===== config.mk =====
export PLATFORM = asap7
export DESIGN_NAME = r4_car_counter
export DESIGN_NICKNAME = d
export VERILOG_FILES = /design/src/rtl/r4_car_counter.sv
export SDC_FILE = /design/constraint.sdc
export NUM_CORES = 1
export LEC_CHECK = 0
export ABC_AREA = 1
export BUFFER_PORTS_ARGS = -buffer_cell BUFx2_ASAP7_75t_R
export CAP_MARGIN = 10
export CORE_MARGIN = 1.2
export CORE_UTILIZATION = 45
export CORNER = TC
export DETAILED_ROUTE_END_ITERATION = 10
export PLACE_DENSITY = 0.7
export SKIP_CTS_REPAIR_TIMING = 1
export SYNTH_ARGS = -nofsm -noshare
export SYNTH_HDL_FRONTEND = slang
export SYNTH_SLANG_ARGS = --single-unit

===== constraint.sdc =====
# times in ps, capacitances in fF
create_clock -name i_clk -period 240 [get_ports i_clk]
set_clock_uncertainty 20 [all_clocks]
set_input_delay 60 -clock i_clk [delete_from_list [all_inputs] [get_ports i_clk]]
set_output_delay 60 -clock i_clk [all_outputs]
set_load 5 [all_outputs]

===== src/rtl/r4_car_counter.sv =====
// rtl/r4_car_counter.sv - road-4 queue counter fed by synchronized, debounced loop sensors
// Arrival/departure loops are synchronized, debounced to one pulse per vehicle, then counted.

module r4_car_debounce #(
  parameter int DEBOUNCE_CYCLES = 4
) (
  input  logic i_clk,
  input  logic i_rst,
  input  logic i_sync,
  output logic o_event
);

  typedef enum logic [1:0] {IDLE, DET_ON, OCCUPIED, DET_OFF} state_t;

  localparam logic [3:0] LIMIT = 4'(DEBOUNCE_CYCLES);

  state_t     state_q, state_d;
  logic [3:0] stab_q, stab_d;
  logic       event_q, event_d;
  logic [3:0] stab_inc;

  assign stab_inc = stab_q + 4'd1;
  assign o_event  = event_q;

  always_comb begin
    state_d = state_q;
    stab_d  = stab_q;
    event_d = 1'b0;
    case (state_q)
      IDLE: begin
        if (i_sync) begin
          state_d = DET_ON;
          stab_d  = 4'd1;
        end
      end
      DET_ON: begin
        if (!i_sync) begin
          state_d = IDLE;
          stab_d  = 4'd0;
        end else if (stab_inc == LIMIT) begin
          state_d = OCCUPIED;
          stab_d  = 4'd0;
          event_d = 1'b1;
        end else begin
          stab_d = stab_inc;
        end
      end
      OCCUPIED: begin
        if (!i_sync) begin
          state_d = DET_OFF;
          stab_d  = 4'd1;
        end
      end
      DET_OFF: begin
        // A brief dropout while the vehicle is still on the loop returns here without a new event.
        if (i_sync) begin
          state_d = OCCUPIED;
          stab_d  = 4'd0;
        end else if (stab_inc == LIMIT) begin
          state_d = IDLE;
          stab_d  = 4'd0;
        end else begin
          stab_d = stab_inc;
        end
      end
      default: begin
        state_d = IDLE;
        stab_d  = 4'd0;
      end
    endcase
  end

  always_ff @(posedge i_clk or posedge i_rst) begin
    if (i_rst) begin
      state_q <= IDLE;
      stab_q  <= 4'd0;
      event_q <= 1'b0;
    end else begin
      state_q <= state_d;
      stab_q  <= stab_d;
      event_q <= event_d;
    end
  end

endmodule

module r4_car_counter #(
  parameter int DEBOUNCE_CYCLES = 4,
  parameter int MAX_CNT         = 15
) (
  input  logic       i_clk,
  input  logic       i_rst,
  input  logic       i_arrive_sensor,
  input  logic       i_depart_sensor,
  input  logic       i_r4_green,
  input  logic       i_r4_green_l,
  input  logic       i_clr_err,
  output logic [3:0] o_r4_car_cnt,
  output logic       o_car_waiting,
  output logic       o_overflow,
  output logic       o_underflow
);

  localparam logic [3:0] CNT_MAX = 4'(MAX_CNT);

  logic       arr_meta_q, arr_sync_q;
  logic       dep_meta_q, dep_sync_q;
  logic       arr_event, dep_event, dep_valid;
  logic [3:0] cnt_q, cnt_d;
  logic       ovf_q, ovf_d;
  logic       unf_q, unf_d;

  always_ff @(posedge i_clk or posedge i_rst) begin
    if (i_rst) begin
      arr_meta_q <= 1'b0;
      arr_sync_q <= 1'b0;
      dep_meta_q <= 1'b0;
      dep_sync_q <= 1'b0;
    end else begin
      arr_meta_q <= i_arrive_sensor;
      arr_sync_q <= arr_meta_q;
      dep_meta_q <= i_depart_sensor;
      dep_sync_q <= dep_meta_q;
    end
  end

  r4_car_debounce #(.DEBOUNCE_CYCLES(DEBOUNCE_CYCLES)) u_arr_deb (
    .i_clk  (i_clk),
    .i_rst  (i_rst),
    .i_sync (arr_sync_q),
    .o_event(arr_event)
  );

  r4_car_debounce #(.DEBOUNCE_CYCLES(DEBOUNCE_CYCLES)) u_dep_deb (
    .i_clk  (i_clk),
    .i_rst  (i_rst),
    .i_sync (dep_sync_q),
    .o_event(dep_event)
  );

  // Departures only count while road 4 actually has a green to leave on.
  assign dep_valid = dep_event & (i_r4_green | i_r4_green_l);

  always_comb begin
    cnt_d = cnt_q;
    ovf_d = ovf_q & ~i_clr_err;
    unf_d = unf_q & ~i_clr_err;
    if (arr_event && !dep_valid) begin
      if (cnt_q < CNT_MAX) cnt_d = cnt_q + 4'd1;
      else                 ovf_d = 1'b1;
    end else if (dep_valid && !arr_event) begin
      if (cnt_q != 4'd0) cnt_d = cnt_q - 4'd1;
      else               unf_d = 1'b1;
    end
  end

  always_ff @(posedge i_clk or posedge i_rst) begin
    if (i_rst) begin
      cnt_q <= 4'd0;
      ovf_q <= 1'b0;
      unf_q <= 1'b0;
    end else begin
      cnt_q <= cnt_d;
      ovf_q <= ovf_d;
      unf_q <= unf_d;
    end
  end

  assign o_r4_car_cnt  = cnt_q;
  assign o_car_waiting = (cnt_q != 4'd0);
  assign o_overflow    = ovf_q;
  assign o_underflow   = unf_q;

endmodule


==> metrics, run 1 <==
final period demand of the worst path 279 ps; GR Overflow Total 0; GRT Util Overall 4.48%; CP bufs+invs 1; Combinational Power Share 58.1%; worst path arrival time 199 ps; pin count of the biggest net entering global routing 25; # IOs 14; TritonCTS clock tree built; residual DRC count 0; vias per cell 5.06; cts bufs inserted 3; Tightest Pin Transition 75.1 ps; P_sw 0.193 mW; starting density of the core 48.5%; max incr delay on CP 83 ps; Seq pwr share 32.8%; PD cells 20100 nW/µm²; ANT cells 0; Slew Limit Fails 0; Clock power frac 9.1%; Slowest-stage cell, CP DFFASRHQNx1; top_reg_cell synth DFFASRHQNx1; crit path cell chain AND2x4 > NAND2x2 > BUFx6f; library cells used by synthesis 23; clock tree buffer depth 2; required time of the critical path 160 ps; Fin. Hold Viols 0; global-route wire length before repair 453 µm; Antenna Violating Nets Remaining 0; placeable core area 37.2 µm²; Die H 8.73 µm; Final period util 116%; via count 1184; vias in the first global route 1126; DP HPWL 211 µm; flops & latches, synth 24; Static Leakage 18.9 nW; fill count 188; worst hold margin 12.5 ps; synthesized instance count 122; worst skew pair latency 48 ps; status complete, but fails checks; VDD IR max 5.04 mV; Ys Warns 1; relative slew slack 76.5%; Final WS setup -39.3 ps; Worst-path clk slew 36 ps; synthesized area per cell 0.148 µm²; CTS Root Cell BUFx2; register area share after synthesis 50.4%; fraction of layout instances using a drive strength above 1 38.4%; First-pass DRT Iterations 2; total power 0.494 mW; Final Setup Violations 9; Clock Sinks 24; CP delay by family, top flip-flops; Setup TNS -176 ps; Mapped Area 18.1 µm²; num rows 22; WL/cell 1.21 µm; sw frac 39.0%; drt initial violations 41; Buffers on Ports 13; failing checks negative setup slack; ys async rst share 100%; placer congestion estimate 0.479; Placed Area 22.2 µm²; H-tree depth 1; final instance area 24.5 µm²; Die Area 76.3 µm²; RSZ-0062 raised after global routing true; Worst Path Max Fanout 5; Syn-to-layout area delta 35.9%; Die X 8.73 µm; max-cap violation count 0; FMAX 3580 MHz; Worst setup EP type primary output; WS Path Type reg2out; final wirelength 283 µm; startpoint types register; fin nets 200; Internal 0.302 mW; Hold Crit Class in2async
power by group through the flow:
stage               Combinational (mW)  Clock, mW  Sequential (mW)
floorplan                        0.166          0            0.173
finish                           0.287     0.0452            0.162
global placement                 0.217          0            0.168
CTS                              0.221     0.0467            0.166
detailed placement               0.220          0            0.169
global route                     0.301     0.0499            0.165
cell type report:
cell class / instances / area, µm² / area share, %
clock buffer: 3 / 0.219 / 0.891
inverter: 26 / 1.25 / 5.11
multi-input combinational: 70 / 7.67 / 31.3
sequential: 24 / 9.10 / 37.1
tap: 44 / 1.28 / 5.23
tie: 24 / 1.05 / 4.28
timing repair buffer: 43 / 3.97 / 16.2
cell usage after synthesis (3+ instances only):
| master | n | area (µm²) |
|---|---|---|
| XOR2x2 | 9 | 1.44 |
| AO21x1 | 5 | 0.437 |
| AND2x2 | 5 | 0.437 |
| NAND2x1 | 9 | 0.787 |
| OA21x2 | 3 | 0.306 |
| NOR2x1 | 15 | 1.31 |
| OAI21x1 | 4 | 0.467 |
| AO32x1 | 4 | 0.467 |
| DFFASRHQNx1 | 24 | 9.10 |
| NAND2x2 | 3 | 0.437 |
| AND3x1 | 5 | 0.437 |
| INVx1 | 25 | 1.09 |
cells in the final DEF, fill, tap and decap left out, drive strengths merged:
cell type | synthesis | layout
OAI21 | 4 | 4
OA21 | 3 | 3
FA | 1 | 1
XOR2 | 9 | 9
AOI21 | 1 | 1
NAND2 | 12 | 12
AND4 | 1 | 1
AND2 | 6 | 6
DFFASRHQN | 24 | 24
AND3 | 5 | 5
NAND3 | 1 | 1
INV | 26 | 26
AO32 | 4 | 4
OR4 | 1 | 1
OR3 | 1 | 1
TIEHI | 1 | 24
NOR3 | 1 | 1
AO21 | 5 | 5
BUF | 1 | 46
NOR2 | 15 | 15
tightest hold or removal path, stage by stage:
cell and delay, ps:
BUFx2 15, INVx1 7, BUFx3 37
stage by stage:
step / utilization, % / std cells / setup slack, ps
2_1_floorplan: - / 145 / -17.8
3_3_place_gp: 59.7 / 213 / -24.2
3_5_place_dp: 59.7 / 213 / -26.1
4_1_cts: 60.3 / 216 / -62.9
5_1_grt: 65.9 / 234 / -47.6
6_report: 65.9 / 234 / -39.3
logic make-up (layout without fill, tap and decap cells):
kind of cell               after synthesis  after routing  synth area share (%)
xor gates and xnor gates                 9              9                  8.00
and+or+nand+nor                         43             43                  23.1
DFF                                     24             24                  50.4
other                                    1             24                 0.242
adders and majority gates                1              1                  1.13
AOI/OAI and AO/OA                       17             17                  9.94
buffers and inverters                   27             72                  7.19
registers in the layout, summed over array words and instances (netlist names), 2 cells and up:
name,count
o_r4_car_cnt,4
u_arr_deb.stab_q,4
u_arr_deb.state_q,2
u_dep_deb.stab_q,4
u_dep_deb.state_q,2
routing by layer:
layer,global-route usage (%),share of wire [%],up-vias,routed length [µm]
M4,1.17,3.9,6,11
M3,9.65,54,22,153
M7,0,0,-,0
M6,0,0,0,0
M1,-,-,485,-
M2,9.19,40,671,112
M5,1.72,2.1,0,6
final timing paths:
kind,from,slack [ps],cells past startpoint,end
max,o_r4_car_cnt[1],-39,3,o_car_waiting
min,i_rst,13,3,u_arr_deb.stab_q[2]
max reg2reg,o_r4_car_cnt[0],-17,8,o_r4_car_cnt[3]
min reg2reg,dep_meta_q,25,1,dep_sync_q
max in group asynchronous,i_rst,159,3,o_r4_car_cnt[1]
min in group i_clk,i_clr_err,14,3,o_underflow
No activity file was read; power rests on OpenSTA's default activity.
==> run 2, diff against run 1 <==
TNS_END_PERCENT = 5   (was default)
==> run 2 against run 1 <==
Effect of this change:
- the flow still finishes with violations (negative setup slack)
- global-route usage decreased by 0.13 points
- hold slack lost 3.5 ps
- cell area fell by 3.1%
- final cell count shrank 3.0%
- maximum frequency grew 1.1%
- critical path depth unchanged
- via count shrank 5.2%
- wire length down 11%
- combinational power decreased by 11%
- critical path type unchanged
- critical endpoint unchanged
==> metrics, run 2 (synthesis results as in run 1) <==
failing checks negative setup slack (unchanged); cts bufs inserted 3 (unchanged); H-tree depth 1 (unchanged); placeable core area 37.2 µm² (unchanged); global-route wire length before repair 438 µm (was 453 µm); Clock Sinks 24 (unchanged); Worst-path clk slew 40 ps (was 36 ps); via count 1122 (was 1184); GR Overflow Total 0 (unchanged); FMAX 3620 MHz (was 3580 MHz); drt initial violations 49 (was 41); RSZ-0062 raised after global routing true (unchanged); Placed Cells 215 (was 213); CP delay by family, top flip-flops (unchanged); fill count 196 (was 188); Tightest Pin Transition 71.4 ps (was 75.1 ps); ANT cells 0 (unchanged); First-pass DRT Iterations 2 (unchanged); startpoint types register (unchanged); status complete, but fails checks (unchanged); # IOs 14 (unchanged); Final Instance Count excl. Fillers 227 (was 234); WS Path Type reg2out (unchanged); DP HPWL 203 µm (was 211 µm); worst skew pair latency 49 ps (was 48 ps); vias per cell 4.94 (was 5.06); Worst Path Max Fanout 4 (was 5); WL/cell 1.11 µm (was 1.21 µm); TritonCTS clock tree built (unchanged); M3 wire length 132 µm (was 153 µm); residual DRC count 0 (unchanged); commonest cells after routing, fill and taps aside DFFASRHQNx1, TIEHIx1, INVx1 (was BUFx3, DFFASRHQNx1, TIEHIx1); Antenna Violating Nets Remaining 0 (unchanged); worst hold margin 9.02 ps (was 12.5 ps); Final WS setup -36.4 ps (was -39.3 ps); max incr delay on CP 79 ps (was 83 ps); pin count of the biggest net entering global routing 25 (unchanged); Worst setup EP type primary output (unchanged); Hold Crit Class in2reg (was in2async); total power 0.464 mW (was 0.494 mW); Slew Limit Fails 0 (unchanged); CP bufs+invs 1 (unchanged); HP Start i_clr_err; fraction of layout instances using a drive strength above 1 35.5% (was 38.4%); Util after Layout 63.9% (was 65.9%); required time of the critical path 160 ps (about the same); GRT Util Overall 4.35% (was 4.48%); routed length on M2 103 µm (was 112 µm); Syn-to-layout area delta 31.7% (was 35.9%); Setup TNS -170 ps (was -176 ps); fin nets 192 (was 200); Die X 8.73 µm (unchanged); VDD IR max 4.58 mV (was 5.04 mV); worst path arrival time 196 ps (was 199 ps); Fin. Hold Viols 0 (unchanged); num rows 22 (unchanged); CP startpoint o_r4_car_cnt[0] (was o_r4_car_cnt[1]); crit path cell chain AND2x2 > NAND2x2 > BUFx6f (was AND2x4 > NAND2x2 > BUFx6f); final wirelength 253 µm (was 283 µm); Final period util 115% (was 116%); max-cap violation count 0 (unchanged); M4 routed WL 15 µm (was 11 µm); worst reg2reg path startpoint o_r4_car_cnt[0] (unchanged); Final Setup Violations 7 (was 9); relative slew slack 77.7% (was 76.5%); vias in the first global route 1061 (was 1126); starting density of the core 48.5% (unchanged); placer congestion estimate 0.496 (was 0.479); Slowest-stage cell, CP DFFASRHQNx1 (unchanged); Die H 8.73 µm (unchanged); clock tree buffer depth 2 (unchanged); CTS Root Cell BUFx2 (unchanged); final period demand of the worst path 276 ps (was 279 ps); Static Leakage 17.5 nW (was 18.9 nW); PD cells 19500 nW/µm² (was 20100 nW/µm²); Buffers on Ports 13 (unchanged); Die Area 76.3 µm² (unchanged)
==> run 2: changes by cell type in the layout (fill, tap and decap cells not counted), sizes merged <==
cell	previous run	this run
BUF	46	38
INV	26	27
==> run 2: area by class of cell <==
type | count | area (µm²) | area share [%]
Multi-Input combinational cell | 70 | 7.61 | 32.0
Tie cell | 24 | 1.05 | 4.42
Clock inverter | 1 | 0.0729 | 0.307
Timing Repair Buffer | 35 | 3.21 | 13.5
Inverter | 26 | 1.22 | 5.15
Clock buffer | 3 | 0.219 | 0.920
Tap cell | 44 | 1.28 | 5.40
Sequential cell | 24 | 9.10 | 38.3
==> run 2: worst min-delay path: stages <==
cell and delay [ps]:
BUFx2 13, INVx1 7, AO32x1 19
==> run 2: final timing paths <==
kind / to / slack, ps / cells past startpoint
worst max register to register: o_r4_car_cnt[3] / -21 / 7
max in group asynchronous: u_arr_deb.stab_q[3] / 162 / 3
worst max-delay path: o_car_waiting / -36 / 3
min in group asynchronous: o_r4_car_cnt[0] / 11 / 3
worst min register to register: dep_sync_q / 22 / 1
worst min-delay path: o_underflow / 9 / 3
==> run 2: report_power, final <==
| part | leakage (nW) | internal [mW] | switching (mW) | total [mW] |
|---|---|---|---|---|
| clock | 0.281 | 0.0148 | 0.0352 | 0.0500 |
| sequential | 3.97 | 0.136 | 0.0242 | 0.160 |
| combinational | 13.3 | 0.129 | 0.125 | 0.254 |
| total | 17.5 | 0.279 | 0.184 | 0.464 |
==> run 2: routing by layer <==
layer / part of all wire [%] / up-vias / GRT usage (%)
M1: - / 470 / -
M2: 41 / 609 / 9.56
M3: 52 / 39 / 9.08
M4: 5.9 / 4 / 1.12
M5: 0.79 / 0 / 1.33
M6: 0 / 0 / 0
M7: 0 / - / 0
==> run 2: stage by stage <==
stage | area, µm² | setup WS (ps)
3_3_place_gp | 22.4 | -21.4
4_1_cts | 22.7 | -51.2
3_5_place_dp | 22.4 | -24.4
6_report | 23.8 | -36.4
5_1_grt | 23.8 | -43.0
2_1_floorplan | 19.1 | -17.8
==> run 3, diff against run 2 <==
REMOVE_ABC_BUFFERS = 1   (was default)
==> run 3 against run 2 <==
Effect of this change:
- the run still ends with negative setup slack unresolved
- hold slack better by 2.5 ps
- critical path depth is 1 higher
- combinational power is 5% higher
- sequential cell count is the same
- maximum frequency increased by 0.62%
- via count grew 5.3%
- critical endpoint unchanged
==> metrics, run 3 (synthesis results as in run 1) <==
M4 routed WL 16 µm (was 15 µm); required time of the critical path 160 ps (about the same); TritonCTS clock tree built (unchanged); fin nets 195 (was 192); Final Instance Count excl. Fillers 229 (was 227); status complete, but fails checks (unchanged); FMAX 3640 MHz (was 3620 MHz); footprint of the multi-input gates 7.61 µm² (unchanged); Worst-path clk slew 38 ps (was 40 ps); First-pass DRT Iterations 2 (unchanged); worst skew pair latency 48 ps (was 49 ps); Static Leakage 18.0 nW (was 17.5 nW); Buffers on Ports 13 (unchanged); Die Area 76.3 µm² (unchanged); global-route wire length before repair 470 µm (was 438 µm); fill count 187 (was 196); ANT cells 0 (unchanged); final period demand of the worst path 275 ps (was 276 ps); Fin. Hold Viols 0 (unchanged); vias per cell 5.16 (was 4.94); Syn-to-layout area delta 33.0% (was 31.7%); DP HPWL 224 µm (was 203 µm); vias in the first global route 1173 (was 1061); final wirelength 285 µm (was 253 µm); drt initial violations 21 (was 49); # IOs 14 (unchanged); final instance area 24.0 µm² (was 23.8 µm²); max-cap violation count 0 (unchanged); worst path arrival time 195 ps (was 196 ps); GRT Util Overall 4.74% (was 4.35%); Antenna Violating Nets Remaining 0 (unchanged); RSZ-0062 raised after global routing true (unchanged); Clock Sinks 24 (unchanged); Worst setup EP type primary output (unchanged); starting density of the core 48.5% (unchanged); Register Area 9.10 µm² (unchanged); Setup TNS -155 ps (was -170 ps); commonest cells after routing, fill and taps aside DFFASRHQNx1, TIEHIx1, INVx1 (unchanged); GR Overflow Total 0 (unchanged); routed length on M2 99 µm (was 103 µm); Die X 8.73 µm (unchanged); residual DRC count 0 (unchanged); startpoint types register (unchanged); failing checks negative setup slack (unchanged); Tightest Pin Transition 73.5 ps (was 71.4 ps); Final period util 114% (was 115%); placeable core area 37.2 µm² (unchanged); pin count of the biggest net entering global routing 25 (unchanged); Slew Limit Fails 0 (unchanged); VDD IR max 4.58 mV (about the same); Final Setup Violations 7 (unchanged); WL/cell 1.24 µm (was 1.11 µm); Final WS setup -34.7 ps (was -36.4 ps); H-tree depth 1 (unchanged); placer congestion estimate 0.488 (was 0.496); clock tree buffer depth 2 (unchanged); relative slew slack 77.0% (was 77.7%); Placed Cells 215 (unchanged); Placed Area 22.5 µm² (was 22.4 µm²); PD cells 19700 nW/µm² (was 19500 nW/µm²); Die H 8.73 µm (unchanged); WS Path Type reg2out (unchanged); cts bufs inserted 3 (unchanged); via count 1181 (was 1122); M3 wire length 164 µm (was 132 µm); CTS Root Cell BUFx2 (unchanged); Worst Path Max Fanout 6 (was 4); fraction of layout instances using a drive strength above 1 35.1% (was 35.5%); Hold Crit Class in2reg (unchanged); num rows 22 (unchanged)
run 3: cell count changes in the layout (fill, tap and decap cells not counted), sizes merged:
cell | before | now
BUF | 38 | 41
INV | 27 | 26
run 3: metrics by stage:
stage          hold slack [ps]  setup WS, ps  util (%)  power (mW)
2_1_floorplan             26.6         -27.1         -       0.332
3_3_place_gp              27.2         -21.5      60.4       0.388
3_5_place_dp              27.9         -27.0      60.4       0.393
4_1_cts                  -15.8         -50.7      61.0       0.438
5_1_grt                   9.01         -44.6      64.5       0.492
6_report                  11.5         -34.7      64.5       0.472
run 3: worst paths after layout:
path,start,to,slack (ps),cells past startpoint
setup reg to reg,o_r4_car_cnt[1],o_r4_car_cnt[2],-18,7
hold / removal,i_clr_err,o_underflow,12,3
hold reg to reg,dep_meta_q,dep_sync_q,25,1
min in group asynchronous,i_rst,u_dep_deb.stab_q[3],14,3
max in group asynchronous,i_rst,u_arr_deb.stab_q[3],161,3
setup / recovery,o_r4_car_cnt[1],o_car_waiting,-35,4
run 3: per-layer routing:
metal	up-vias	GRT usage (%)	part of all wire (%)
M7	-	0	0
M6	0	0	0
M5	0	1.61	1.8
M4	6	1.49	5.6
M3	37	11.3	58
M2	663	8.42	35
M1	475	-	-
run 3: area by class of cell:
cell class / count / area share [%]
inverters: 26 / 5.16
tie cells: 24 / 4.37
clock buffers: 3 / 0.911
repair buffers: 38 / 14.6
flip-flops and latches: 24 / 37.9
multi-input cells: 70 / 31.7
well taps: 44 / 5.34
run 3: worst max-delay path, stage by stage (launching register included):
cell and delay, ps:
DFFASRHQNx1 67, BUFx6f 25, AND2x4 21, NAND2x2 13, BUFx6f 20
run 3: where the power goes:
| group | leakage (nW) | internal (mW) | switching [mW] | total, mW |
|---|---|---|---|---|
| clock network | 0.205 | 0.0131 | 0.0326 | 0.0458 |
| registers | 3.97 | 0.136 | 0.0232 | 0.159 |
| logic | 13.8 | 0.137 | 0.131 | 0.267 |
